==> src/rtl/present_round_ctrl_pkg.sv <==
// ----------------------------------------------------------------------------
// present_pkg
//   Shared definitions for the iterative PRESENT-80 encryption controller:
//   - datapath widths and the default round count
//   - controller FSM state type {IDLE, RUN, DONE}
//   - the 4-bit S-box (table + function), the 64-bit sLayer and pLayer
//   - the 80-bit key-schedule step ks(k, r)
//   All functions are pure combinational helpers shared by the controller
//   and the round datapath.
// ----------------------------------------------------------------------------
package present_pkg;

    localparam int PT_W           = 64;
    localparam int KEY_W          = 80;
    localparam int ROUNDS_DEFAULT = 31;

    typedef enum logic [1:0] {
        IDLE = 2'd0,
        RUN  = 2'd1,
        DONE = 2'd2
    } fsm_state_e;

    localparam logic [3:0] SBOX_TAB [16] = '{
        4'hC, 4'h5, 4'h6, 4'hB, 4'h9, 4'h0, 4'hA, 4'hD,
        4'h3, 4'hE, 4'hF, 4'h8, 4'h4, 4'h7, 4'h1, 4'h2
    };

    function automatic logic [3:0] sbox(input logic [3:0] x);
        return SBOX_TAB[x];
    endfunction

    // Sixteen parallel S-boxes across the 64-bit state.
    function automatic logic [PT_W-1:0] slayer(input logic [PT_W-1:0] s);
        logic [PT_W-1:0] r;
        r = '0;
        for (int i = 0; i < 16; i++) begin
            r[4*i +: 4] = sbox(s[4*i +: 4]);
        end
        return r;
    endfunction

    // Bit i moves to position 16*i mod 63; bit 63 stays in place.
    function automatic logic [PT_W-1:0] player(input logic [PT_W-1:0] s);
        logic [PT_W-1:0] r;
        r = '0;
        for (int i = 0; i < 63; i++) begin
            r[(16*i) % 63] = s[i];
        end
        r[63] = s[63];
        return r;
    endfunction

    // One key-schedule step: rotate left by 61, S-box the top nibble,
    // fold the round counter into bits [19:15].
    function automatic logic [KEY_W-1:0] key_update(input logic [KEY_W-1:0] k,
                                                    input logic [4:0]       r);
        logic [KEY_W-1:0] n;
        n          = {k[18:0], k[79:19]};
        n[79:76]   = sbox(n[79:76]);
        n[19:15]   = n[19:15] ^ r;
        return n;
    endfunction

endpackage

==> src/rtl/present_round_ctrl_if.sv <==
// ----------------------------------------------------------------------------
// present_round_ctrl_if
//   Input (plaintext/key) and output (ciphertext) handshakes of the
//   PRESENT-80 controller.
//
//   Handshake rule (both channels): a transfer happens on a rising clock
//   edge where valid and ready are both high. The producer holds its data
//   stable while valid is high; the controller's in_ready and out_valid are
//   functions of its FSM state only, never of the partner's valid/ready.
//
//   Signals
//     in_valid  : plaintext/key offered          (master -> slave)
//     in_ready  : controller can accept          (slave  -> master)
//     in_pt     : 64-bit plaintext               (master -> slave)
//     in_key    : 80-bit key                     (master -> slave)
//     out_valid : ciphertext available           (slave  -> master)
//     out_ready : consumer takes ciphertext      (master -> slave)
//     out_ct    : 64-bit ciphertext              (slave  -> master)
//   Modports: master = environment/driver side, slave = controller side.
// ----------------------------------------------------------------------------
interface present_round_ctrl_if;
    import present_pkg::*;

    logic             in_valid;
    logic             in_ready;
    logic [PT_W-1:0]  in_pt;
    logic [KEY_W-1:0] in_key;
    logic             out_valid;
    logic             out_ready;
    logic [PT_W-1:0]  out_ct;

    modport master (
        output in_valid, in_pt, in_key, out_ready,
        input  in_ready, out_valid, out_ct
    );

    modport slave (
        input  in_valid, in_pt, in_key, out_ready,
        output in_ready, out_valid, out_ct
    );

endinterface

==> src/rtl/present_round_ctrl_round.sv <==
// ----------------------------------------------------------------------------
// present_round
//   Combinational PRESENT round: addRoundKey, then sLayer, then pLayer.
//   Ports
//     state_i [63:0] : current cipher state
//     rkey_i  [63:0] : round key (top 64 bits of the key register)
//     state_o [63:0] : state after one full round
// ----------------------------------------------------------------------------
module present_round
    import present_pkg::*;
(
    input  logic [PT_W-1:0] state_i,
    input  logic [PT_W-1:0] rkey_i,
    output logic [PT_W-1:0] state_o
);

    logic [PT_W-1:0] ark;
    logic [PT_W-1:0] sl;

    assign ark     = state_i ^ rkey_i;
    assign sl      = slayer(ark);
    assign state_o = player(sl);

endmodule

==> src/rtl/present_round_ctrl.sv <==
// ----------------------------------------------------------------------------
// present_round_ctrl
//   Iterative PRESENT-80 encryption controller. Accepts plaintext+key,
//   runs ROUNDS rounds through a 64-bit state register and an 80-bit key
//   register (one round per clock), then offers the ciphertext
//   state ^ key[79:16] until the consumer takes it.
//
//   Parameters
//     ROUNDS : round count, 1..31 (31 = standard PRESENT)
//     RC_W   : round-counter width, must hold ROUNDS
//   Ports
//     clk       : clock, all flops on the rising edge
//     rst       : asynchronous, active-high reset
//     bus       : present_round_ctrl_if.slave (in/out handshakes)
//     busy      : high in RUN or DONE
//     dbg_round : round counter, only with PRESENT_ROUND_DBG_EN defined
//
//   Build option: define PRESENT_ROUND_DBG_EN to add dbg_round.
//   dbg_round reads 0 in IDLE, 1..ROUNDS in RUN and ROUNDS+1 in DONE.
//   The counter carries one bit above RC_W so the DONE value ROUNDS+1
//   (32 with the defaults) is representable and the counter never wraps.
//
//   Timing: out_valid rises exactly ROUNDS clocks after the accepting edge;
//   with out_ready held high a new block can be accepted every ROUNDS+2
//   clocks.
// ----------------------------------------------------------------------------
module present_round_ctrl
    import present_pkg::*;
#(
    parameter int ROUNDS = ROUNDS_DEFAULT,
    parameter int RC_W   = 5
)
(
    input  logic                clk,
    input  logic                rst,
    present_round_ctrl_if.slave bus,
    output logic                busy
`ifdef PRESENT_ROUND_DBG_EN
    ,
    output logic [RC_W:0]       dbg_round
`endif
);

    localparam logic [RC_W:0] RND_LAST = (RC_W+1)'(ROUNDS);
    localparam logic [RC_W:0] RND_ONE  = (RC_W+1)'(1);

    fsm_state_e       fsm_q,   fsm_d;
    logic [PT_W-1:0]  state_q, state_d;
    logic [KEY_W-1:0] key_q,   key_d;
    logic [RC_W:0]    rnd_q,   rnd_d;

    logic             in_ready;
    logic             out_valid;
    logic [PT_W-1:0]  round_out;

    present_round u_round (
        .state_i (state_q),
        .rkey_i  (key_q[79:16]),
        .state_o (round_out)
    );

    always_ff @(posedge clk or posedge rst) begin
        if (rst) begin
            fsm_q   <= IDLE;
            state_q <= '0;
            key_q   <= '0;
            rnd_q   <= '0;
        end else begin
            fsm_q   <= fsm_d;
            state_q <= state_d;
            key_q   <= key_d;
            rnd_q   <= rnd_d;
        end
    end

    always_comb begin
        fsm_d     = fsm_q;
        state_d   = state_q;
        key_d     = key_q;
        rnd_d     = rnd_q;
        in_ready  = 1'b0;
        out_valid = 1'b0;

        case (fsm_q)
            IDLE: begin
                in_ready = 1'b1;
                if (bus.in_valid) begin
                    state_d = bus.in_pt;
                    key_d   = bus.in_key;
                    rnd_d   = RND_ONE;
                    fsm_d   = RUN;
                end
            end

            RUN: begin
                // The key update uses the counter value of this round, so
                // round r produces K(r+1) alongside the new state.
                state_d = round_out;
                key_d   = key_update(key_q, rnd_q[4:0]);
                rnd_d   = rnd_q + RND_ONE;
                if (rnd_q == RND_LAST) begin
                    fsm_d = DONE;
                end
            end

            DONE: begin
                out_valid = 1'b1;
                if (bus.out_ready) begin
                    fsm_d = IDLE;
                    rnd_d = '0;
                end
            end

            default: begin
                fsm_d = IDLE;
            end
        endcase
    end

    // Final addRoundKey is applied on the output path; both operands are
    // registers, so out_ct is stable for as long as DONE lasts.
    assign bus.out_ct    = state_q ^ key_q[79:16];
    assign bus.in_ready  = in_ready;
    assign bus.out_valid = out_valid;
    assign busy          = (fsm_q != IDLE);

`ifdef PRESENT_ROUND_DBG_EN
    assign dbg_round = rnd_q;
`endif

endmodule
==> src/flat_wrapper.sv <==
// flat-port wrapper written by rule: the top's interface ports become plain ports
module present_round_ctrl_flat import present_pkg::*;
#(
    parameter int ROUNDS = ROUNDS_DEFAULT,
    parameter int RC_W   = 5
)
  (clk, rst, busy, bus_in_valid, bus_in_pt, bus_in_key, bus_out_ready, bus_in_ready, bus_out_valid, bus_out_ct);
  present_round_ctrl_if bus_i ();
  input  logic clk;
  input  logic rst;
  output logic busy;
  input wire logic [$bits(bus_i.in_valid)-1:0] bus_in_valid;
  input wire logic [$bits(bus_i.in_pt)-1:0] bus_in_pt;
  input wire logic [$bits(bus_i.in_key)-1:0] bus_in_key;
  input wire logic [$bits(bus_i.out_ready)-1:0] bus_out_ready;
  output wire logic [$bits(bus_i.in_ready)-1:0] bus_in_ready;
  output wire logic [$bits(bus_i.out_valid)-1:0] bus_out_valid;
  output wire logic [$bits(bus_i.out_ct)-1:0] bus_out_ct;
  assign bus_i.in_valid = bus_in_valid;
  assign bus_i.in_pt = bus_in_pt;
  assign bus_i.in_key = bus_in_key;
  assign bus_i.out_ready = bus_out_ready;
  assign bus_in_ready = bus_i.in_ready;
  assign bus_out_valid = bus_i.out_valid;
  assign bus_out_ct = bus_i.out_ct;
  present_round_ctrl #(.ROUNDS(ROUNDS), .RC_W(RC_W)) u_core (.clk(clk), .rst(rst), .bus(bus_i), .busy(busy));
endmodule
==> config.mk <==
export PLATFORM = asap7
export DESIGN_NAME = present_round_ctrl_flat
export DESIGN_NICKNAME = d
export VERILOG_FILES = /design/src/rtl/present_round_ctrl_pkg.sv /design/src/rtl/present_round_ctrl_if.sv /design/src/rtl/present_round_ctrl_round.sv /design/src/rtl/present_round_ctrl.sv /design/src/flat_wrapper.sv
export SDC_FILE = /design/constraint.sdc
export NUM_CORES = 1
export LEC_CHECK = 0
export ABC_AREA = 1
export BUFFER_PORTS_ARGS = -buffer_cell BUFx2_ASAP7_75t_R
export CAP_MARGIN = 5
export CORE_AREA = 1 1 22.7 22.9
export CORNER = TC
export CTS_CLUSTER_DIAMETER = 40
export DETAILED_ROUTE_END_ITERATION = 6
export DIE_AREA = 0 0 23.7 23.9
export GPL_TIMING_DRIVEN = 1
export SETUP_SLACK_MARGIN = 5.0
export SLEW_MARGIN = 20
export SYNTH_ARGS = -nofsm -noshare
export SYNTH_HDL_FRONTEND = slang
export SYNTH_SLANG_ARGS = --single-unit
==> constraint.sdc <==
# times in ps, capacitances in fF
create_clock -name clk -period 380 [get_ports clk]
set_input_delay 0 -clock clk [delete_from_list [all_inputs] [get_ports clk]]
set_output_delay 0 -clock clk [all_outputs]
set_load 1 [all_outputs]
# [After elaboration in Yosys (flattened, before gate mapping)]
# Memory sizes are Yosys's and may differ from the RTL's.
# Cells that the tools add are included.
[totals] register_bits=152 latchBits=0 ramBits=0 romBits=1088 inputBits=148 output_inout_bits=67 word_cells=118 mem_count=17
[mem_list] name="(name not given)" depth=16 width=4 read_ports=1 rd_clocked_by_memory_dff=0 wr=0 line="present_round_ctrl_pkg.sv:29" source="return SBOX_TAB[x];"
[mem_list] name="(name not given)" depth=16 width=4 read_ports=1 rd_clocked_by_memory_dff=0 wr=0 line="present_round_ctrl_pkg.sv:29"
[mem_list] name="(name not given)" depth=16 width=4 read_ports=1 rd_clocked_by_memory_dff=0 wr=0 line="present_round_ctrl_pkg.sv:29"
[mem_list] name="(name not given)" depth=16 width=4 read_ports=1 rd_clocked_by_memory_dff=0 wr=0 line="present_round_ctrl_pkg.sv:29"
[mem_list] name="(name not given)" depth=16 width=4 read_ports=1 rd_clocked_by_memory_dff=0 wr=0 line="present_round_ctrl_pkg.sv:29"
[mem_list] name="(name not given)" depth=16 width=4 read_ports=1 rd_clocked_by_memory_dff=0 wr=0 line="present_round_ctrl_pkg.sv:29"
[mem_list] name="+11 memories"
[op_classes] n_addsub=1 multipliers=0 div_mod_pow=0 magnitude_cmp=17 n_eq_ne=6 shifts=0 muxes=47 bitwise_logic=19 n_reduce_logical=7
[op_table] op="$pmux 80 s2" count=1
[op_table] op="$mux 4" count=34
[op_table] op="$pmux 64 s2" count=1
[op_table] op="$ge 5x5->1 const B" count=17
[op_table] op="$not 4->5" count=17
[op_table] op="$mux 80" count=1
[op_table] op="$mux 64" count=1
[op_table] op="$xor 64x64->64" count=1
[op_table] op="$pmux 6 s3" count=1
[op_table] op="$mux 6" count=2
[op_table] op="$add 6x1->6 const B" count=1
[op_table] op="$eq 6x5->1 const B" count=1
[op_table] op="$mux 2" count=3
[op_table] op="$pmux 2 s3" count=1
[op_table] op="$reduce_and 3->1" count=2
[op_table] op="$xor 5x5->5" count=1
[op_table] op="$ne 2x2->1 const B" count=2
[op_table] op="$reduce_bool 2->1" count=2
[op_table] op="$reduce_bool 3->1" count=1
[op_table] op="$eq 2x1->1 const B" count=1
[op_table] op="$eq 2x2->1 const B" count=1
[op_table] op="$logic_not 2->1" count=1
[op_table] op="$mux 1" count=2
[op_table] op="$ne 2x1->1 const B" count=1
[op_table] op="$reduce_and 2->1" count=1

# [Depth between registers and ports, before layout]
# Gate-level depths: netlist (run 1).
[depth] word_depth=6 ltp_mapped=9 mapped_depth_nobuf=7

# [Hierarchy]
# Synthesis (run 1) repeated with hierarchy kept, for this count alone.
[hier_totals] cells_unflattened=1466 area_unflattened_um2=193.987
[by_module_without_submodules] module="present_round_ctrl" instances=1 cells_each=1006 area_per_inst_um2=138.787
[by_module_without_submodules] module="present_round" instances=1 cells_each=460 area_per_inst_um2=55.200

# [Worst setup path before layout (run 1)]
# No wires, ideal clock.
[synth_path] path_type="register to register" startpoint="register u_core.fsm_q[0]" endpoint="register u_core.key_q[77]" setup_ps=28.4 arrival_time_ps=220.5 path_slack_ps=131.1 path_stages_with_launch=9 n_path_buf=3 period_less_slack_ps=248.9 cell_sequence="DFFASRHQNx1 -> BUFx6f -> INVx5 -> AND2x4 -> BUFx12f -> INVx6 -> BUFx4f -> OR3x1 -> AOI22x1"
[synth_between] elab_chain_cells=3
[synth_lines] item="from (decl)" line="present_round_ctrl.sv:47" source="fsm_state_e fsm_q, fsm_d;"
[synth_lines] item="from (signal assigned)" line="present_round_ctrl.sv:69" source="fsm_q <= fsm_d;"
[synth_lines] item="$eq 2x1->1 or $logic_not 2->1 (tied branches)" line="present_round_ctrl.sv:84" source="case (fsm_q)"
[synth_lines] item="$reduce_bool 2->1 (no line) or $ne 2x2->1 (tied branches)"
[synth_lines] item="$reduce_and 2->1 (no line)"
[synth_lines] item="to (signal assigned)" line="present_round_ctrl.sv:71" source="key_q <= key_d;"
[synth_lines] item="to (decl)" line="present_round_ctrl.sv:49" source="logic [KEY_W-1:0] key_q, key_d;"
# Parallel ways exist; a longest one is shown, timed or not.
# A chain may end at the register's enable or synchronous reset.

# [Worst setup path after layout (run 1)]
[layout_path] startpoint="register u_core.fsm_q[0]" endpoint="register u_core.key_q[47]"
# The elaborated chain is that of the path after synthesis.

==> results of run 1 <==
==> routing by layer <==
| layer | track usage | vias up |
|---|---|---|
| M1 | - | 5882 |
| M2 | 0.267 | 8825 |
| M3 | 0.223 | 942 |
| M4 | 0.0289 | 145 |
| M5 | 0.0247 | 0 |
| M6 | 0 | 0 |
| M7 | 0 | - |
==> stage by stage <==
step | instances | TNS [ps]
after floorplan | 1433 | 0
after global routing | 2296 | 0
after global placement | 1757 | 0
after CTS | 2150 | 0
after detailed placement | 1757 | 0
final | 2296 | -2.88
==> final timing paths <==
kind	end	slack [ps]	cells after the start
max	u_core.key_q[47]	-1	8
min reg2reg	u_core.rnd_q[5]	58	1
min	u_core.key_q[53]	2	7
max reg2reg	u_core.key_q[47]	-1	8
min in group asynchronous	u_core.state_q[8]	3	6
max in group asynchronous	u_core.state_q[18]	263	7
==> state kept, by name, summed over array words and instances (netlist names) <==
| signal | count |
|---|---|
| u_core.state_q | 64 |
| u_core.rnd_q | 6 |
| u_core.fsm_q | 2 |
| u_core.key_q | 80 |
==> what timing repair did <==
item | 4_1_cts | 5_1_grt
endpoints found under the hold margin | 220 | 70
endpoints found under the setup margin | 0 | 36
hold buffers | 361 | 142
gates resized for setup | 0 | 1
==> placed cells by master (no fill, tap or decap), types with 17 or more instances in the layout <==
cell / instances
NOR2x1: 109
OR3x1: 17
BUFx2: 719
TIEHIx1: 152
OA211x2: 20
AO21x1: 116
AND2x2: 61
OAI21x1: 124
DFFASRHQNx1: 152
BUFx16f: 17
AOI22x1: 20
NAND2x1: 116
XNOR2x2: 63
INVx1: 50
OA21x2: 65
XOR2x2: 86
AOI21x1: 164
==> critical path, stage by stage (launching register included) <==
cell and delay [ps]:
DFFASRHQNx1 76, INVx5 29, AND2x6 41, BUFx10 37
NOR2x1 28, BUFx2 26, AO21x1 21, BUFx2 21
AOI21x1 11
==> area by class of cell <==
cell class,instances,area (sq um),share of cell area
Tap cell,160,4.67,0.0188
Clock inverter,8,0.685,0.00277
Inverter,54,2.60,0.0105
Tie cell,152,6.65,0.0269
Multi-Input combinational cell,1006,113,0.456
Sequential cell,152,57.6,0.233
Timing Repair Buffer,740,56.0,0.226
Clock buffer,24,6.47,0.0261
==> kinds of logic (layout without fill, tap and decap cells) <==
kind of cell / Yosys count / count (layout)
other cells: 1 / 152
compound gates: 522 / 522
buf+inv: 124 / 826
xor+xnor: 151 / 151
flops: 152 / 152
simple gates: 332 / 333
==> results by group, run 1 <==
Finish
  – # fillers: 2529
  – Synthesis-to-finish area growth: 36.9%
  – Finished Core Util: 0.529
  – Antenna diodes: 0
  – Post-route cell area: 248 sq um
  – Final nets: 2271
  – Share of cells above drive strength 1: 0.505

Route
  – Vias: 15800
  – M4 Routed Length: 481 microns
  – DR pass1 iterations: 4
  – M3 WL: 2.63 mm
  – Residual DRC count: 0
  – DR top layer: M5
  – Antenna-violating nets left: 0
  – WL per Instance: 2.32 microns
  – Initial drt markers: 263
  – Drt total wl: 5.34 mm
  – DRT M2 WL: 2.06 mm
  – Routed vias/inst: 6.88

Setup path
  – Req. time, crit path: 439 ps
  – Worst Setup SP: u_core.fsm_q[0]
  – WP data arrival: 440 ps
  – CP Launch Type: flip-flop
  – R2r startpoint: u_core.fsm_q[0]
  – Critical path class: reg -> reg
  – CP Capture Type: flip-flop
  – Crit path max fanout: 73

Timing
  – Worst Skew: 10.1 ps
  – Fin crit period: 381 ps
  – RSZ-0062 raised after global routing: false
  – Worst Tran Pin Value: 198 ps
  – Hold Vio Cnt, Final: 0
  – Hold Worst Slack: 1.94 ps
  – Part of the cycle the worst path needs: 1.00
  – Max_slew headroom: 0.382
  – Final worst slack: -1.36 ps
  – # setup viols final: 3
  – Maximum clock rate: 2620 MHz
  – Slew Viols, Final: 0

Run status
  – Violated checks: negative setup slack
  – Status: finished with violations

Floorplanning
  – Die width: 23.7 microns
  – Core Box Area: 468 sq um
  – Chip Height: 23.9 microns
  – Initial Util: 0.387
  – IO Count: 215
  – DIE AREA: 566 sq um
  – Std-Cell Rows: 80

Clock tree
  – Worst-path clk slew: 16 ps
  – CTS H-tree depth: 4
  – CTS tree: done
  – CTS Root Cell: BUFx8
  – Clk sink count: 152
  – Clk buf depth: 2
  – Worst-skew pair later-pin latency: 85 ps
  – Post-CTS Setup Bufs: 0
  – Num CTS Buffers: 17

Synth
  – Most used DFF post-synth: DFFASRHQNx1
  – #FFs+latches synth: 152
  – Synth warn: 1
  – Sequential area share after synthesis: 0.319
  – Adder-cell share of the synthesized area: 0
  – Simple-gate area share of the yosys netlist: 0.171
  – Synth Area per Inst: 0.141 sq um
  – Compound-Gate Fraction of Synth Area: 0.318
  – Share of the synthesized area in the top cell type: 0.319
  – Largest family of logic cells by synthesized area: compound AO/OA/AOI/OAI gates
  – Post-Synthesis Cells: 1282
  – Synth top cells by count: AOI21x1, DFFASRHQNx1, OAI21x1
  – Library cells used by synthesis: 34
  – Top area cells in the synthesized netlist: DFFASRHQNx1, AOI21x1, OAI21x1
  – Most frequent cell after synthesis: AOI21x1
  – Ys async rst share: 1.00
  – Area share of xor/xnor cells in the synthesized design: 0.134
  – Largest area contributor in the netlist: DFFASRHQNx1
  – Cell area after synthesis: 181 sq um

Placed design
  – Routability cong.: 0.575
  – DP HPWL: 3.82 mm
  – DP Area: 202 sq um
  – Placement Setup Slack: 40.7 ps
  – Port Buffers: 214

Job
  – Max cap viols: 0

GRT
  – First-pass GRT wire length: 7.75 mm
  – Largest net degree at the start of global routing: 116
  – GR Overflow Total: 0
  – Number of global-route vias before repair: 13700
  – Tot GR Track Use: 0.111

Worst hold path
  – Worst hold start: bus_in_key[53]
  – Worst hold-check path type: in -> reg
Power of run 1 is left out: the tool's default activity adds up to more than one toggle a clock period on the data nets, which glitch-free logic cannot reach.
==> run 2, diff against run 1 <==
--- a/config.mk
+++ b/config.mk
@@ -8,11 +8,11 @@
 export ABC_AREA = 1
 export BUFFER_PORTS_ARGS = -buffer_cell BUFx2_ASAP7_75t_R
 export CAP_MARGIN = 5
-export CORE_AREA = 1 1 22.7 22.9
+export CORE_AREA = 1.2 1.2 26.3 26.5
 export CORNER = TC
 export CTS_CLUSTER_DIAMETER = 40
 export DETAILED_ROUTE_END_ITERATION = 6
-export DIE_AREA = 0 0 23.7 23.9
+export DIE_AREA = 0 0 27.5 27.7
 export GPL_TIMING_DRIVEN = 1
 export SETUP_SLACK_MARGIN = 5.0
 export SLEW_MARGIN = 20
==> results by group, run 2 (synthesis gave the netlist of run 1 again) <==
Run status
  – Status: finished clean

Setup path
  – Most frequent CP cell: BUFx2
  – Crit-path max cell delay: 77 ps (about the same)
  – CP Launch Type: flip-flop
  – Critical path class: reg -> reg
  – CP Capture Type: flip-flop
  – Crit path max fanout: 45 (-38%)
  – Crit path cell chain: INVx5, AND2x4, BUFx3, NOR2x1, BUFx2, AO21x1, BUFx2, AOI21x1
  – Buffers & Inverters on Critical Path: 4 (unchanged)
  – Req. time, crit path: 437 ps (-2 ps)
  – Dominant delay contributor by cell family on the critical path: buffers and inverters
  – Slowest-stage cell, CP: DFFASRHQNx1
  – WP data arrival: 403 ps (-38 ps)

Route
  – Drt total wl: 5.67 mm (+6.2%)
  – DR pass1 iterations: 4 (unchanged)
  – Initial drt markers: 275 (+4.6%)
  – Vias: 15700 (-0.35%)
  – Residual DRC count: 0 (unchanged)
  – Antenna-violating nets left: 0 (unchanged)
  – WL per Instance: 2.44 microns (+5.0%)
  – Routed vias/inst: 6.78 (-1.4%)

Finish
  – Most frequent cells in the layout: BUFx2, AOI21x1, DFFASRHQNx1, TIEHIx1, OAI21x1
  – Antenna diodes: 0 (unchanged)
  – Largest regs: u_core.key_q x80, u_core.state_q x64, u_core.rnd_q x6
  – Commonest non-fill, non-tap cell in the layout: BUFx2
  – # fillers: 3152 (+25%)
  – Area of the multi-input gates: 113 sq um (-0.16%)
  – Share of cells above drive strength 1: 0.504 (about the same)
  – Synthesis-to-finish area growth: 36.6%
  – Final nets: 2270 (-0.044%)
  – Register area: 57.6 sq um (unchanged)
  – Biggest register: u_core.key_q
  – Max reg flops: 80 (unchanged)

GRT
  – Tot GR Track Use: 0.0884 (-0.0231)
  – First-pass GRT wire length: 8.21 mm (+5.9%)
  – Number of global-route vias before repair: 13800 (+1.3%)
  – GR Overflow Total: 0 (unchanged)
  – Largest net degree at the start of global routing: 103 (-11%)

Clock tree
  – Worst-skew pair later-pin latency: 87 ps (+2 ps)
  – CTS Root Cell: BUFx8
  – CTS H-tree depth: 4 (unchanged)
  – Worst-path clk slew: 14 ps (-3 ps)
  – Num CTS Buffers: 17 (unchanged)
  – CTS tree: done
  – Clk buf depth: 2 (unchanged)
  – Clk sink count: 152 (unchanged)
  – CTS resizes: 0 (unchanged)

Floorplanning
  – Initial Util: 0.287 (-0.0992)
  – Core Box Area: 629 sq um (+35%)
  – Die width: 27.5 microns (+16%)
  – DIE AREA: 762 sq um (+34%)
  – Std-Cell Rows: 93 (+16%)
  – Chip Height: 27.7 microns (+16%)
  – IO Count: 215 (unchanged)

Timing
  – Worst Tran Pin Value: 216 ps (+18.1 ps)
  – Hold Vio Cnt, Final: 0 (unchanged)
  – Max_slew headroom: 0.325 (-0.0565)
  – RSZ-0062 raised after global routing: false
  – Setup TNS: 0 ps (+2.88 ps)
  – Worst Skew: 11.2 ps (+1.09 ps)
  – # setup viols final: 0 (-3)
  – Fin crit period: 346 ps (-35.6 ps)
  – Slew Viols, Final: 0 (unchanged)
  – Maximum clock rate: 2890 MHz (+10%)
  – Part of the cycle the worst path needs: 0.910 (-0.0937)

Worst hold path
  – Worst hold-check path type: in -> reg

Placed design
  – Port Buffers: 214 (unchanged)
  – DP HPWL: 4.33 mm (+13%)
  – Routability cong.: 0.585 (+1.7%)

Job
  – Max cap viols: 0 (unchanged)
run 2: worst paths after layout:
kind | start | end | slack, ps | depth (start not counted)
min | bus_in_key[75] | u_core.key_q[75] | 2 | 6
min reg2reg | u_core.key_q[13] | u_core.key_q[13] | 57 | 1
max reg2reg | u_core.fsm_q[0] | u_core.key_q[69] | 34 | 8
max | u_core.fsm_q[0] | u_core.key_q[69] | 34 | 8
max in group asynchronous | rst | u_core.state_q[21] | 266 | 7
min in group asynchronous | rst | u_core.state_q[7] | 7 | 7
run 2: repair_timing:
action,in CTS,in global routing
hold buffers,366,137
endpoints found under the hold margin,193,47
setup buffers,0,0
run 2: worst register-to-register path: cells and delay by family (launching register included):
kind                   cells  stage delay [ps]
AOI/OAI and AO/OA          2               33
buffers and inverters      4              128
DFF                        1               77
and+or+nand+nor            2               83
run 2: metal layers:
| metal | wire length, microns | vias to the layer above | GRT usage |
|---|---|---|---|
| M4 | 551 | 139 | 0.0312 |
| M1 | - | 5879 | - |
| M3 | 2750 | 951 | 0.174 |
| M2 | 2200 | 8767 | 0.207 |
| M7 | 0 | - | 0 |
| M6 | 0 | 0 | 0 |
| M5 | 158 | 2 | 0.0192 |
run 2: metrics by stage:
| stage | instance area (sq um) | cells | setup slack [ps] | utilization | hold WS (ps) |
|---|---|---|---|---|---|
| after global routing | 247 | 2321 | 27.8 | 0.393 | 0.0117 |
| after CTS | 237 | 2184 | 51.3 | 0.377 | -45.7 |
| after global placement | 203 | 1786 | 65.3 | 0.323 | 27.8 |
| final | 247 | 2321 | 34.2 | 0.393 | 2.40 |
| after detailed placement | 203 | 1786 | 64.6 | 0.323 | 26.7 |
| after floorplan | 187 | 1433 | 131 | - | 7.12 |
run 2: final cells by class:
cell class,instances,share of cell area
clock buffers,20,0.0237
inverters,54,0.0105
repair buffers,740,0.222
multi-input cells,1005,0.456
clock inverters,12,0.00531
well taps,186,0.0219
tie cells,152,0.0269
flip-flops and latches,152,0.233
Power of run 2 is left out for the same reason.
==> run 3, diff against run 2 <==
--- a/config.mk
+++ b/config.mk
@@ -10,6 +10,7 @@
 export CAP_MARGIN = 5
 export CORE_AREA = 1.2 1.2 26.3 26.5
 export CORNER = TC
+export CTS_BUF_LIST = BUFx4_ASAP7_75t_R BUFx8_ASAP7_75t_R BUFx16f_ASAP7_75t_R
 export CTS_CLUSTER_DIAMETER = 40
 export DETAILED_ROUTE_END_ITERATION = 6
 export DIE_AREA = 0 0 27.5 27.7
==> results by group, run 3 (synthesis gave the netlist of run 1 again) <==
Run status
  – Status: finished clean

Timing
  – Setup TNS: 0 ps (unchanged)
  – Part of the cycle the worst path needs: 0.920 (+0.0102)
  – Maximum clock rate: 2860 MHz (-1.1%)
  – Fin crit period: 350 ps (+3.89 ps)
  – Worst Skew: 12.2 ps (+0.967 ps)
  – Worst Tran Pin Value: 213 ps (-2.93 ps)
  – Hold Vio Cnt, Final: 0 (unchanged)
  – RSZ-0062 raised after global routing: false
  – # setup viols final: 0 (unchanged)
  – Max_slew headroom: 0.334 (+0.00916)
  – Slew Viols, Final: 0 (unchanged)
  – Final worst slack: 30.3 ps (-3.89 ps)

Floorplanning
  – Die width: 27.5 microns (unchanged)
  – Std-Cell Rows: 93 (unchanged)
  – Chip Height: 27.7 microns (unchanged)
  – Core Box Area: 629 sq um (unchanged)
  – Initial Util: 0.287 (unchanged)
  – IO Count: 215 (unchanged)
  – DIE AREA: 762 sq um (unchanged)

Finish
  – # fillers: 3155 (+0.095%)
  – Final nets: 2270 (unchanged)
  – Finished Core Util: 0.393 (about the same)
  – Commonest non-fill, non-tap cell in the layout: BUFx2
  – Post-Layout Cell Count: 2321 (unchanged)
  – Share of cells above drive strength 1: 0.504 (unchanged)
  – Antenna diodes: 0 (unchanged)
  – Biggest register: u_core.key_q
  – Most frequent cells in the layout: BUFx2, AOI21x1, DFFASRHQNx1, TIEHIx1, OAI21x1
  – Synthesis-to-finish area growth: 36.6% (about the same)
  – Max reg flops: 80 (unchanged)
  – Largest regs: u_core.key_q x80, u_core.state_q x64, u_core.rnd_q x6

GRT
  – Global Route M4 Usage: 0.0312 (unchanged)
  – Tot GR Track Use: 0.0884 (about the same)
  – GR Overflow Total: 0 (unchanged)
  – Largest net degree at the start of global routing: 103 (unchanged)
  – Number of global-route vias before repair: 13800 (-0.051%)
  – M2 Resource Use GR: 0.207 (about the same)
  – Gr busiest metal: M2
  – GR Layer Usage M3: 0.174 (about the same)
  – First-pass GRT wire length: 8.20 mm (about the same)

Placed design
  – Placed Cells: 1786 (unchanged)
  – Routability cong.: 0.585 (unchanged)
  – Placement Setup Slack: 64.6 ps (unchanged)
  – DP HPWL: 4.33 mm (unchanged)
  – Port Buffers: 214 (unchanged)

Route
  – Initial drt markers: 253 (-8.0%)
  – Antenna-violating nets left: 0 (unchanged)
  – Drt total wl: 5.67 mm (about the same)
  – Routed vias/inst: 6.80 (+0.30%)
  – Vias: 15800 (+0.30%)
  – Residual DRC count: 0 (unchanged)
  – DR pass1 iterations: 4 (unchanged)
  – WL per Instance: 2.44 microns (about the same)

Clock tree
  – CTS tree: done
  – Post-CTS Setup Bufs: 0 (unchanged)
  – Clk buf depth: 2 (unchanged)
  – Worst-skew pair later-pin latency: 88 ps (about the same)
  – Worst-path clk slew: 14 ps (about the same)
  – Num CTS Buffers: 17 (unchanged)
  – Clk sink count: 152 (unchanged)
  – CTS H-tree depth: 4 (unchanged)
  – CTS Root Cell: BUFx8

Setup path
  – Crit path max fanout: 102 (+130%)
  – Slowest-stage cell, CP: OA211x2
  – Dominant delay contributor by cell family on the critical path: compound AO/OA/AOI/OAI gates
  – Buffers & Inverters on Critical Path: 2 (-2)
  – Req. time, crit path: 443 ps (+6 ps)
  – Crit-path max cell delay: 93 ps (+16 ps)
  – WP data arrival: 412 ps (+10 ps)
  – Critical path class: reg -> reg
  – CP Launch Type: flip-flop
  – Crit path cell chain: INVx5, OA21x2, BUFx10, OA211x2, AOI21x1
  – CP Capture Type: flip-flop

Worst hold path
  – Worst hold-check path type: in -> reg

Job
  – Max cap viols: 0 (unchanged)
## run 3: cell types whose count changed in the layout (fill, tap and decap cells not counted)
cell,before,now
BUFx10,3,2
INVx2,0,1
## run 3: tightest hold or removal path: stages
cell and delay, ps:
BUFx2 15, BUFx2 17, BUFx2 18, NOR2x1 11
AO21x1 22, AOI21x1 11
## run 3: metal layers
metal  routed length, microns  part of all wire
M2                       2210              0.39
M7                          0                 0
M3                       2750              0.49
M4                        549             0.097
M5                        159             0.028
M6                          0                 0
## run 3: what timing repair did
item | CTS | global route
hold buffers | 366 | 137
setup endpoints to repair | 0 | 0
resized for setup | 0 | 0
endpoints found under the hold margin | 193 | 47
## run 3: final cells by class
| cell class | instances | area, sq um | area share |
|---|---|---|---|
| clock buffers | 19 | 5.66 | 0.0229 |
| clock inverters | 13 | 1.37 | 0.00555 |
| inverters | 54 | 2.60 | 0.0105 |
| multi-input cells | 1005 | 113 | 0.456 |
| flip-flops and latches | 152 | 57.6 | 0.233 |
| well taps | 186 | 5.42 | 0.0220 |
| tie cells | 152 | 6.65 | 0.0269 |
| repair buffers | 740 | 55.0 | 0.223 |
## run 3: worst paths after layout
path | from | to | slack [ps] | cells past startpoint
hold / removal | bus_in_key[73] | u_core.key_q[73] | 2 | 6
hold reg to reg | u_core.key_q[13] | u_core.key_q[13] | 58 | 1
min in group asynchronous | rst | u_core.state_q[7] | 6 | 7
setup reg to reg | u_core.fsm_q[0] | u_core.key_q[8] | 30 | 5
max in group asynchronous | rst | u_core.state_q[21] | 268 | 7
setup / recovery | u_core.fsm_q[0] | u_core.key_q[8] | 30 | 5
## run 3: per-stage QoR
stage / hold slack, ps / cell area [sq um]
finish: 2.03 / 247
global route: 0.0117 / 247
CTS: -45.7 / 237
detailed placement: 26.7 / 203
global placement: 27.8 / 203
floorplan: 7.12 / 187
Power of run 3 is left out for the same reason.
